==> config.mk <==
export PLATFORM = asap7
export DESIGN_NAME = crack_scheduler_flat
export DESIGN_NICKNAME = d
export VERILOG_FILES = /design/src/rtl/crack_scheduler_pkg.sv /design/src/rtl/crack_scheduler_if.sv /design/src/rtl/crack_scheduler_rr_arbiter.sv /design/src/rtl/crack_scheduler.sv /design/src/flat_wrapper.sv
export SDC_FILE = /design/constraint.sdc
export NUM_CORES = 1
export LEC_CHECK = 0
export BUFFER_PORTS_ARGS = -buffer_cell BUFx4_ASAP7_75t_R
export CAP_MARGIN = 0
export CORE_MARGIN = 1
export CORE_UTILIZATION = 40
export CORNER = BC
export DETAILED_ROUTE_END_ITERATION = 12
export PLACE_DENSITY = 0.74
export SYNTH_ARGS = -nofsm -noshare
export SYNTH_HDL_FRONTEND = slang
export SYNTH_SLANG_ARGS = --single-unit
==> constraint.sdc <==
# times in ps, capacitances in fF
create_clock -name clk -period 290 [get_ports clk]
set_clock_uncertainty 15 [all_clocks]
set_input_delay 29 -clock clk [delete_from_list [all_inputs] [get_ports clk]]
set_output_delay 29 -clock clk [all_outputs]
set_load 0.5 [all_outputs]
==> src/rtl/crack_scheduler_pkg.sv <==
// Shared types and defaults for the parallel ARC4 key-search scheduler.
// Engine count, key width and the scheduler state encoding live here.
package crack_scheduler_pkg;

    localparam int N_ENG_DEF = 4;
    localparam int KEY_W     = 24;
    localparam int CT_AW     = 8;
    localparam int CT_DW     = 8;
    localparam int WIN_W     = 3;

    typedef enum logic [2:0] {
        IDLE,
        ARM,
        LAUNCH,
        SETTLE,
        RUN,
        DONE_KEY,
        DONE_NOKEY
    } sched_state_e;

    // States in which a new search request may be accepted.
    function automatic logic accepts_start(sched_state_e s);
        return (s == IDLE) || (s == DONE_KEY) || (s == DONE_NOKEY);
    endfunction

endpackage

==> src/rtl/crack_scheduler_if.sv <==
// Task-side handshake, ct_mem port and per-engine bundle of the key-search scheduler.
// slave = scheduler side, master = surrounding task logic, memory and engines.
interface crack_scheduler_if #(
    parameter int N_ENG = 4,
    parameter int KEY_W = 24
);
    logic                    en;
    logic                    rdy;
    logic [KEY_W-1:0]        key;
    logic                    key_valid;
    logic [2:0]              winner;
    logic [7:0]              ct_addr;
    logic [7:0]              ct_rddata;
    logic [N_ENG-1:0]        eng_start;
    logic [N_ENG-1:0]        eng_rdy;
    logic [N_ENG*KEY_W-1:0]  eng_key;
    logic [N_ENG-1:0]        eng_key_valid;
    logic [N_ENG-1:0]        eng_ct_req;
    logic [N_ENG*8-1:0]      eng_ct_addr;
    logic [N_ENG-1:0]        eng_ct_gnt;
    logic [N_ENG-1:0]        eng_ct_rdvalid;
    logic [7:0]              eng_ct_rddata;

    modport slave (
        input  en, ct_rddata, eng_rdy, eng_key, eng_key_valid, eng_ct_req, eng_ct_addr,
        output rdy, key, key_valid, winner, ct_addr, eng_start, eng_ct_gnt,
               eng_ct_rdvalid, eng_ct_rddata
    );

    modport master (
        output en, ct_rddata, eng_rdy, eng_key, eng_key_valid, eng_ct_req, eng_ct_addr,
        input  rdy, key, key_valid, winner, ct_addr, eng_start, eng_ct_gnt,
               eng_ct_rdvalid, eng_ct_rddata
    );

endinterface

==> src/rtl/crack_scheduler_rr_arbiter.sv <==
// Round-robin arbiter: one-hot grant to the first requester at or after the pointer.
// Grant is combinational; the pointer moves past the winner only when advance is set.
module rr_arbiter #(
    parameter int N = 4
) (
    input  logic                 clk,
    input  logic                 rst_n,
    input  logic [N-1:0]         i_req,
    input  logic                 i_advance,
    output logic [N-1:0]         o_gnt,
    output logic [$clog2(N)-1:0] o_idx,
    output logic                 o_vld
);
    localparam int IW = $clog2(N);

    logic [IW-1:0] r_ptr;
    logic [N-1:0]  w_gnt;
    logic [IW-1:0] w_idx;
    logic          w_vld;

    always_comb begin
        int cand;
        w_gnt = '0;
        w_idx = '0;
        w_vld = 1'b0;
        cand  = 0;
        for (int k = 0; k < N; k++) begin
            cand = int'(r_ptr) + k;
            if (cand >= N) begin
                cand = cand - N;
            end
            if (!w_vld && i_req[cand]) begin
                w_vld       = 1'b1;
                w_gnt[cand] = 1'b1;
                w_idx       = IW'(cand);
            end
        end
    end

    // With no requests the pointer stays put, so fairness survives idle gaps.
    always_ff @(posedge clk) begin
        if (!rst_n) begin
            r_ptr <= '0;
        end else if (i_advance && w_vld) begin
            r_ptr <= (w_idx == IW'(N - 1)) ? '0 : w_idx + IW'(1);
        end
    end

    assign o_gnt = w_gnt;
    assign o_idx = w_idx;
    assign o_vld = w_vld;

endmodule

==> src/rtl/crack_scheduler.sv <==
// Sequencer for N parallel ARC4 crack engines: launches all, shares ct_mem round-robin,
// returns the lowest-index winning key or a no-key result once every engine has finished.
module crack_scheduler
    import crack_scheduler_pkg::*;
#(
    parameter int N_ENG = N_ENG_DEF,
    parameter int KW    = KEY_W
) (
    input  logic             clk,
    input  logic             rst_n,
    crack_scheduler_if.slave bus
);
    localparam int IW = $clog2(N_ENG);

    sched_state_e     r_state;
    sched_state_e     w_next;

    logic             r_rdy;
    logic [KW-1:0]    r_key;
    logic             r_key_valid;
    logic [WIN_W-1:0] r_winner;
    logic [N_ENG-1:0] r_eng_start;
    logic [N_ENG-1:0] r_rdvalid;
    logic [7:0]       r_ct_addr;
    logic [N_ENG-1:0] r_done_mask;

    logic             w_accept;
    logic             w_hit;
    logic [IW-1:0]    w_hit_idx;
    logic [KW-1:0]    w_hit_key;
    logic             w_all_done;
    logic             w_in_run;
    logic [N_ENG-1:0] w_arb_req;
    logic [N_ENG-1:0] w_gnt;
    logic [IW-1:0]    w_gnt_idx;
    logic             w_gnt_vld;
    logic [7:0]       w_gnt_addr;

    assign w_in_run  = (r_state == RUN);
    assign w_accept  = accepts_start(r_state) && bus.en;
    assign w_arb_req = w_in_run ? bus.eng_ct_req : '0;

    rr_arbiter #(.N(N_ENG)) u_arb (
        .clk       (clk),
        .rst_n     (rst_n),
        .i_req     (w_arb_req),
        .i_advance (w_in_run),
        .o_gnt     (w_gnt),
        .o_idx     (w_gnt_idx),
        .o_vld     (w_gnt_vld)
    );

    // Lowest index wins when several engines report a key in the same cycle.
    always_comb begin
        w_hit     = 1'b0;
        w_hit_idx = '0;
        for (int i = N_ENG - 1; i >= 0; i--) begin
            if (bus.eng_rdy[i] && bus.eng_key_valid[i]) begin
                w_hit     = 1'b1;
                w_hit_idx = IW'(i);
            end
        end
    end

    assign w_hit_key  = bus.eng_key[w_hit_idx*KW +: KW];
    assign w_all_done = &(r_done_mask | bus.eng_rdy);
    assign w_gnt_addr = bus.eng_ct_addr[w_gnt_idx*8 +: 8];

    always_comb begin
        w_next = r_state;
        case (r_state)
            IDLE, DONE_KEY, DONE_NOKEY: begin
                if (bus.en) w_next = ARM;
            end
            ARM: begin
                if (&bus.eng_rdy) w_next = LAUNCH;
            end
            LAUNCH:  w_next = SETTLE;
            SETTLE:  w_next = RUN;
            RUN: begin
                if (w_hit) begin
                    w_next = DONE_KEY;
                end else if (w_all_done) begin
                    w_next = DONE_NOKEY;
                end
            end
            default: w_next = IDLE;
        endcase
    end

    always_ff @(posedge clk) begin
        if (!rst_n) begin
            r_state <= IDLE;
        end else begin
            r_state <= w_next;
        end
    end

    // Engines are still dropping rdy during SETTLE, so the mask only starts in RUN.
    always_ff @(posedge clk) begin
        if (!rst_n) begin
            r_done_mask <= '0;
        end else if (r_state == SETTLE) begin
            r_done_mask <= '0;
        end else if (w_in_run) begin
            r_done_mask <= r_done_mask | bus.eng_rdy;
        end
    end

    always_ff @(posedge clk) begin
        if (!rst_n) begin
            r_rdy       <= 1'b1;
            r_key       <= '0;
            r_key_valid <= 1'b0;
            r_winner    <= '0;
            r_eng_start <= '0;
        end else begin
            r_rdy       <= accepts_start(w_next);
            r_eng_start <= (w_next == LAUNCH) ? '1 : '0;
            if (w_accept) begin
                r_key       <= '0;
                r_key_valid <= 1'b0;
                r_winner    <= '0;
            end else if (w_in_run && w_hit) begin
                r_key       <= w_hit_key;
                r_key_valid <= 1'b1;
                r_winner    <= WIN_W'(w_hit_idx);
            end else if (w_in_run && w_all_done) begin
                r_key       <= '0;
                r_key_valid <= 1'b0;
            end
        end
    end

    // A grant in the final RUN cycle still returns its read data on the next cycle.
    always_ff @(posedge clk) begin
        if (!rst_n) begin
            r_rdvalid <= '0;
            r_ct_addr <= '0;
        end else begin
            r_rdvalid <= w_gnt;
            if (w_gnt_vld) begin
                r_ct_addr <= w_gnt_addr;
            end
        end
    end

    assign bus.rdy            = r_rdy;
    assign bus.key            = r_key;
    assign bus.key_valid      = r_key_valid;
    assign bus.winner         = r_winner;
    assign bus.eng_start      = r_eng_start;
    assign bus.eng_ct_gnt     = w_gnt;
    assign bus.ct_addr        = w_gnt_vld ? w_gnt_addr : r_ct_addr;
    assign bus.eng_ct_rdvalid = r_rdvalid;
    assign bus.eng_ct_rddata  = bus.ct_rddata;

endmodule

==> src/flat_wrapper.sv <==
// flat-port wrapper written by rule: the top's interface ports become plain ports
module crack_scheduler_flat import crack_scheduler_pkg::*;
#(
    parameter int N_ENG = N_ENG_DEF,
    parameter int KW    = KEY_W
)
  (clk, rst_n, bus_en, bus_ct_rddata, bus_eng_rdy, bus_eng_key, bus_eng_key_valid, bus_eng_ct_req, bus_eng_ct_addr, bus_rdy, bus_key, bus_key_valid, bus_winner, bus_ct_addr, bus_eng_start, bus_eng_ct_gnt, bus_eng_ct_rdvalid, bus_eng_ct_rddata);
  crack_scheduler_if #(.N_ENG(N_ENG), .KEY_W(KW)) bus_i ();
  input  logic clk;
  input  logic rst_n;
  input wire logic [$bits(bus_i.en)-1:0] bus_en;
  input wire logic [$bits(bus_i.ct_rddata)-1:0] bus_ct_rddata;
  input wire logic [$bits(bus_i.eng_rdy)-1:0] bus_eng_rdy;
  input wire logic [$bits(bus_i.eng_key)-1:0] bus_eng_key;
  input wire logic [$bits(bus_i.eng_key_valid)-1:0] bus_eng_key_valid;
  input wire logic [$bits(bus_i.eng_ct_req)-1:0] bus_eng_ct_req;
  input wire logic [$bits(bus_i.eng_ct_addr)-1:0] bus_eng_ct_addr;
  output wire logic [$bits(bus_i.rdy)-1:0] bus_rdy;
  output wire logic [$bits(bus_i.key)-1:0] bus_key;
  output wire logic [$bits(bus_i.key_valid)-1:0] bus_key_valid;
  output wire logic [$bits(bus_i.winner)-1:0] bus_winner;
  output wire logic [$bits(bus_i.ct_addr)-1:0] bus_ct_addr;
  output wire logic [$bits(bus_i.eng_start)-1:0] bus_eng_start;
  output wire logic [$bits(bus_i.eng_ct_gnt)-1:0] bus_eng_ct_gnt;
  output wire logic [$bits(bus_i.eng_ct_rdvalid)-1:0] bus_eng_ct_rdvalid;
  output wire logic [$bits(bus_i.eng_ct_rddata)-1:0] bus_eng_ct_rddata;
  assign bus_i.en = bus_en;
  assign bus_i.ct_rddata = bus_ct_rddata;
  assign bus_i.eng_rdy = bus_eng_rdy;
  assign bus_i.eng_key = bus_eng_key;
  assign bus_i.eng_key_valid = bus_eng_key_valid;
  assign bus_i.eng_ct_req = bus_eng_ct_req;
  assign bus_i.eng_ct_addr = bus_eng_ct_addr;
  assign bus_rdy = bus_i.rdy;
  assign bus_key = bus_i.key;
  assign bus_key_valid = bus_i.key_valid;
  assign bus_winner = bus_i.winner;
  assign bus_ct_addr = bus_i.ct_addr;
  assign bus_eng_start = bus_i.eng_start;
  assign bus_eng_ct_gnt = bus_i.eng_ct_gnt;
  assign bus_eng_ct_rdvalid = bus_i.eng_ct_rdvalid;
  assign bus_eng_ct_rddata = bus_i.eng_ct_rddata;
  crack_scheduler #(.N_ENG(N_ENG), .KW(KW)) u_core (.clk(clk), .rst_n(rst_n), .bus(bus_i));
endmodule
* Yosys cells after proc, flatten, opt, wreduce, memory -nomap -nowiden
Index checks and enable logic that the tools add are counted.
** Storage, ports and cells
- Input port bits :: 151
- Memories kept :: 0
- Register bits after elaboration :: 53
- Output and inout bits :: 57
- Bits in read-only memories :: 0
- Bits in latches :: 0
- Word-level logic and storage cells :: 135
- Bits in writable memories :: 0
** Cells by class
- Bitwise operators :: 5
- Equal/unequal tests :: 10
- Order comparisons :: 12
- Muxes and demuxes :: 57
- Divide/modulo/power cells :: 0
- Reduce and logical (&&, ||, !) cells :: 30
- Add/subtract/negate cells :: 8
- $mul :: 1
- Shifts and indexed selects :: 2
** Operator list (count)
- 32-bit by 1-bit greater-or-equal comparator with 1-bit output (second input constant) :: 4
- 32-bit by 4-bit < comparator with 1-bit output (second input constant) :: 4
- 32-bit two-way mux :: 4
- 96-bit by 8-bit variable part select with 24-bit output :: 1
- 24-bit two-way mux :: 2
- 32-bit by 6-bit variable part select with 8-bit output :: 1
- 4-bit two-way mux :: 6
- 1-bit two-way mux :: 22
- 2-bit two-way mux :: 9
- 4-bit OR :: 4
- 3-bit == test (second input constant) :: 5
- 1-bit logical AND :: 15
- 3-bit case mux with 5 select lines :: 1
- 3-bit two-way mux :: 4
- 3-bit by 3-bit subtractor with 4-bit output (second input constant) :: 3
- 3-bit by 2-bit == test with 1-bit output (second input constant) :: 3
- 3-bit greater-or-equal comparator (second input constant) :: 3
- 1-bit binary-select mux with 2-bit select :: 4
- 1-bit demux with 2-bit select :: 4
- 8-bit two-way mux :: 1
- 4-bit AND reduction :: 2
- 2-bit by 2-bit adder with 3-bit output (second input constant) :: 2
- 3-bit logical NOT :: 2
- 1-bit logical OR :: 4
- 12 further kinds :: 15

* Depth between registers and ports, before layout
- Word-level depth :: 17
- Depth in mapped cells :: 11
- Depth with buffers taken out :: 8

* By module
Synthesis repeated with hierarchy kept, for this count alone.
** Unflattened totals
- Cells, all modules :: 472
- Area total of the unflattened synthesis :: 54.456 sq um
** By module, submodules not included
- crack_scheduler :: area each 49.893 sq um, cells an instance 432, times used 1, sequential area each 13.997 sq um
- rr_arbiter :: area each 4.564 sq um, cells an instance 40, times used 1, sequential area each 0.583 sq um

* Least setup slack after synthesis
Ideal clock, no wire load.
- Path kind :: register to output
- From :: reg u_core.u_arb.r_ptr[0]
- To :: out bus_ct_addr[0]
- Stages on the path, launching flop included :: 11
- Path buffers :: 2
- Slack :: 21.5 ps
- Arrival time :: 224.5 ps
- Data required time :: 246.0 ps
- Cells stage by stage :: DFFHQNx1 > BUFx6f > AND2x2 > AO21x2 > NAND2x2 > AND3x1 > AO211x2 > BUFx12f > AND2x4 > OA21x2 > OA21x2
** Between the ends
- Word-level cells in the longest chain between the ends :: 17
- Elaborated cells between the ends (all ways) :: 43
- Classes of those cells :: add/sub (7); order compare (4); shift (1); mux (25); reduce/logical (6)
** RTL lines
- from (decl) :: RTL line crack_scheduler_rr_arbiter.sv:16 : logic [IW-1:0] r_ptr;
- from (signal assigned) :: RTL line crack_scheduler_rr_arbiter.sv:45 : r_ptr <= (w_idx == IW'(N - 1)) ? '0 : w_idx + IW'(1);
- parallel branches: the longest is 16 deep, another holds 3-bit by 3-bit subtractor with 4-bit output
- 8-bit two-way mux (*) :: RTL line crack_scheduler.sv:154 : assign bus.ct_addr = w_gnt_vld ? w_gnt_addr : r_ct_addr;
- to (decl) :: RTL line flat_wrapper.sv:22 : output wire logic [$bits(bus_i.ct_addr)-1:0] bus_ct_addr;
Mark *: on every way between the ends. The select of a mux whose other input is x is not followed.

* Final worst setup path
- From :: reg u_core.u_arb.r_ptr[0]
- To :: out bus_ct_addr[6]
The elaborated chain is that of the path after synthesis.

==> impl_metrics.py <==
metrics = {
    "status": {
        "status": "finished, violations left",
        "violations": "negative setup slack",
    },
    "sta": {
        "finalCriticalPeriod_ps": 335,
        "max_freq_mhz": 2980,
        "fin_ws_ps": -45.0,
        "setup_viol": 12,
        "whs_ps": 3.62,
        "hold_viol": 0,
        "tightestPinTransition_ps": 111,
        "grt_setup_unrepaired": "yes",
        "finalMaxSlewViolations": 0,
        "slew_headroom": 0.652,
        "fin_crit_sh": 1.16,
    },
    "synthesis": {
        "yosysTopAreaCellShare": 0.251,
        "synth_nets": 677,
        "synthesis.area_um2": 58.0,
        "yosysTopAreaCell": "DFFHQNx1",
        "ys_top_cells_by_area": "DFFHQNx1 25%, AND3x1 11%, AO21x1 8.7%",
        "synth_cell_types": 41,
        "ys.flop_type": "DFFHQNx1",
        "synthArstFlopShare": 0,
        "synth_common_cells": "74 x AND3x1, 58 x AO21x1, 50 x DFFHQNx1, 49 x INVx1, 47 x BUFx2",
        "synthCells": 526,
        "yosysMostFrequentCell": "AND3x1",
        "yosysSeqAreaShare": 0.251,
        "ys_seq_elements": 50,
        "synth_area_per_cell_um2": 0.110,
        "synth_warnings": 1,
    },
    "layout": {
        "area_growth_pct": 41.6,
        "drive_gt1_frac": 0.569,
        "n_antenna_cell": 0,
        "layout.nets": 862,
    },
    "grt": {
        "grt_pass1_wl_mm": 2.41,
        "grt-ovfl-total": 0,
        "grt_pass1_vias": 5295,
        "grt_max_degree": 49,
        "grtUsageTotal": 0.0919,
    },
    "setup_path": {
        "critPathSlowestCell": "DFFHQNx1",
        "worst-path-buf-inv": 4,
        "cp_top_family": "compound AO/OA/AOI/OAI gates",
        "cp_max_fo": 13,
        "critPathKind": "flip-flop to output pin",
        "critical_path_required_ps": 246,
        "slowest_delay_ps": 43,
        "crit_top_cell": "BUFx6f",
        "crit_chain": "BUFx6f > AND2x4 > AO21x2 > NAND2x2 > OAI22x1 > BUFx3 > AO211x2 > BUFx6f > AND3x1 > OR3x1 > OA21x2 > BUFx6f",
        "crit_arrival_ps": 291,
        "worstSetupStartpointType": "flip-flop",
        "critPathCaptureType": "output pin",
    },
    "detailed_routing": {
        "drc": 0,
        "wl_m3_um": 718,
        "ant_nets": 0,
        "drt-pass1-iter-count": 4,
        "via_per_inst": 6.60,
        "wirelength_mm": 1.52,
        "wl_m4_um": 179,
        "num_vias": 5277,
        "first_iter_violations": 144,
        "wl_m2_um": 526,
        "wl_per_cell_um": 1.90,
    },
    "clocking": {
        "clk_latency_ps": 45,
        "cts_tree": "done",
        "clk_pin_slew_ps": 23,
        "root_buffer": "BUFx4",
        "htree_levels": 2,
        "cts_made_buffers": 5,
        "clock_sinks": 50,
        "cts_buffer_depth": 2,
    },
    "worst_hold_path": {
        "holdCritPathClass": "primary input to flip-flop",
    },
    "placement": {
        "dp_hpwl_mm": 1.20,
        "port_buffers": 190,
        "gp_congestion": 0.554,
        "dp_slack_ps": -7.42,
    },
    "floorplanning": {
        "start_util": 0.408,
        "rows": 44,
        "die_w_um": 14.0,
        "die_area_um2": 197,
        "io_pins": 208,
        "coreArea_um2": 142,
        "die_h_um": 14.0,
    },
    "power": {
        "p_leak_nw": 64.7,
        "vdd_drop_max_mv": 2.92,
        "cellPowerDensity_nw_per_um2": 7950,
    },
    "job": {
        "cap_violations": 0,
    },
}
power breakdown:
group / switching [mW] / total, mW / internal (mW)
combinational: 0.0769 / 0.208 / 0.131
clock: 0.0910 / 0.183 / 0.0916
sequential: 0.00172 / 0.263 / 0.261
total: 0.170 / 0.653 / 0.484
kinds of logic after synthesis:
logic type      synth area share
compound gates             0.292
xor+xnor                 0.00829
fa+ha+maj                0.00226
buf+inv                    0.115
flops                      0.251
other cells             0.000754
simple gates               0.331
registers in the layout (all words and copies together) (netlist names):
name                       count
u_core.r_ct_addr               8
u_core.bus.eng_ct_rdvalid      4
u_core.u_arb.r_ptr             2
u_core.r_done_mask             4
u_core.r_state                 3
u_core.bus.winner              2
u_core.bus.key_valid           1
u_core.bus.eng_start           1
u_core.bus.key                24
u_core.bus.rdy                 1
through the flow:
| step | total power, mW | util | TNS [ps] | instance area, um^2 | std cells |
|---|---|---|---|---|---|
| after global routing | 0.672 | 0.577 | -496 | 82.2 | 800 |
| after global placement | 0.472 | 0.542 | -12.9 | 77.2 | 767 |
| after floorplan | 0.397 | - | 0 | 58.0 | 526 |
| final | 0.653 | 0.577 | -400 | 82.2 | 800 |
| after detailed placement | 0.474 | 0.542 | -43.2 | 77.2 | 767 |
| after CTS | 0.654 | 0.570 | -392 | 81.1 | 795 |
cells in the final DEF, fill, tap and decap left out, types with 3 or more instances in the layout:
cell type / instances
BUFx4: 184
AOI21x1: 7
BUFx6f: 19
OA21x2: 45
AND3x1: 73
AND2x4: 16
NAND2x2: 3
AND4x1: 3
BUFx3: 29
OR3x1: 10
OR3x4: 5
NAND2x1: 17
AO21x1: 59
OR2x2: 25
AND2x2: 19
OA211x2: 36
OR5x1: 3
DFFHQNx1: 50
INVx1: 48
NOR2x1: 25
worst paths after layout:
check	from	to	slack, ps	cells after the start
hold reg to reg	u_core.r_done_mask[1]	u_core.r_done_mask[1]	22	1
setup / recovery	u_core.u_arb.r_ptr[0]	bus_ct_addr[6]	-45	12
hold / removal	bus_eng_rdy[0]	u_core.r_done_mask[0]	4	4
setup reg to reg	u_core.u_arb.r_ptr[0]	u_core.r_ct_addr[1]	30	11
tightest hold or removal path: cells and delay by family:
family,cells,cell delay [ps]
AO/OA/AOI/OAI,1,6
AND/OR/NAND/NOR,1,16
buffers and inverters,2,26
metal layers:
metal | GRT usage | up-vias | share of wire
M1 | - | 2169 | -
M2 | 0.187 | 2653 | 0.35
M3 | 0.183 | 342 | 0.47
M4 | 0.0441 | 113 | 0.12
M5 | 0.0340 | 0 | 0.060
M6 | 0 | 0 | 0
M7 | 0 | - | 0
timing repair:
item	CTS	global route
endpoints found under the hold margin	10	0
endpoints found under the setup margin	12	12
resized for setup	28	16
cloned	4	0
setup buffers	14	5
hold buffers	2	0
pin swaps	43	21
final cells by class:
type                    count  area [um^2]
fillers                   744         60.2
multi-input cells         373         37.6
repair buffers            231         24.0
flip-flops and latches     50         14.6
well taps                  88         2.57
inverters                  49         2.19
clock buffers               7        0.977
clock inverters             1        0.321
tie cells                   1       0.0437
Power figures use the tool's default switching activity.
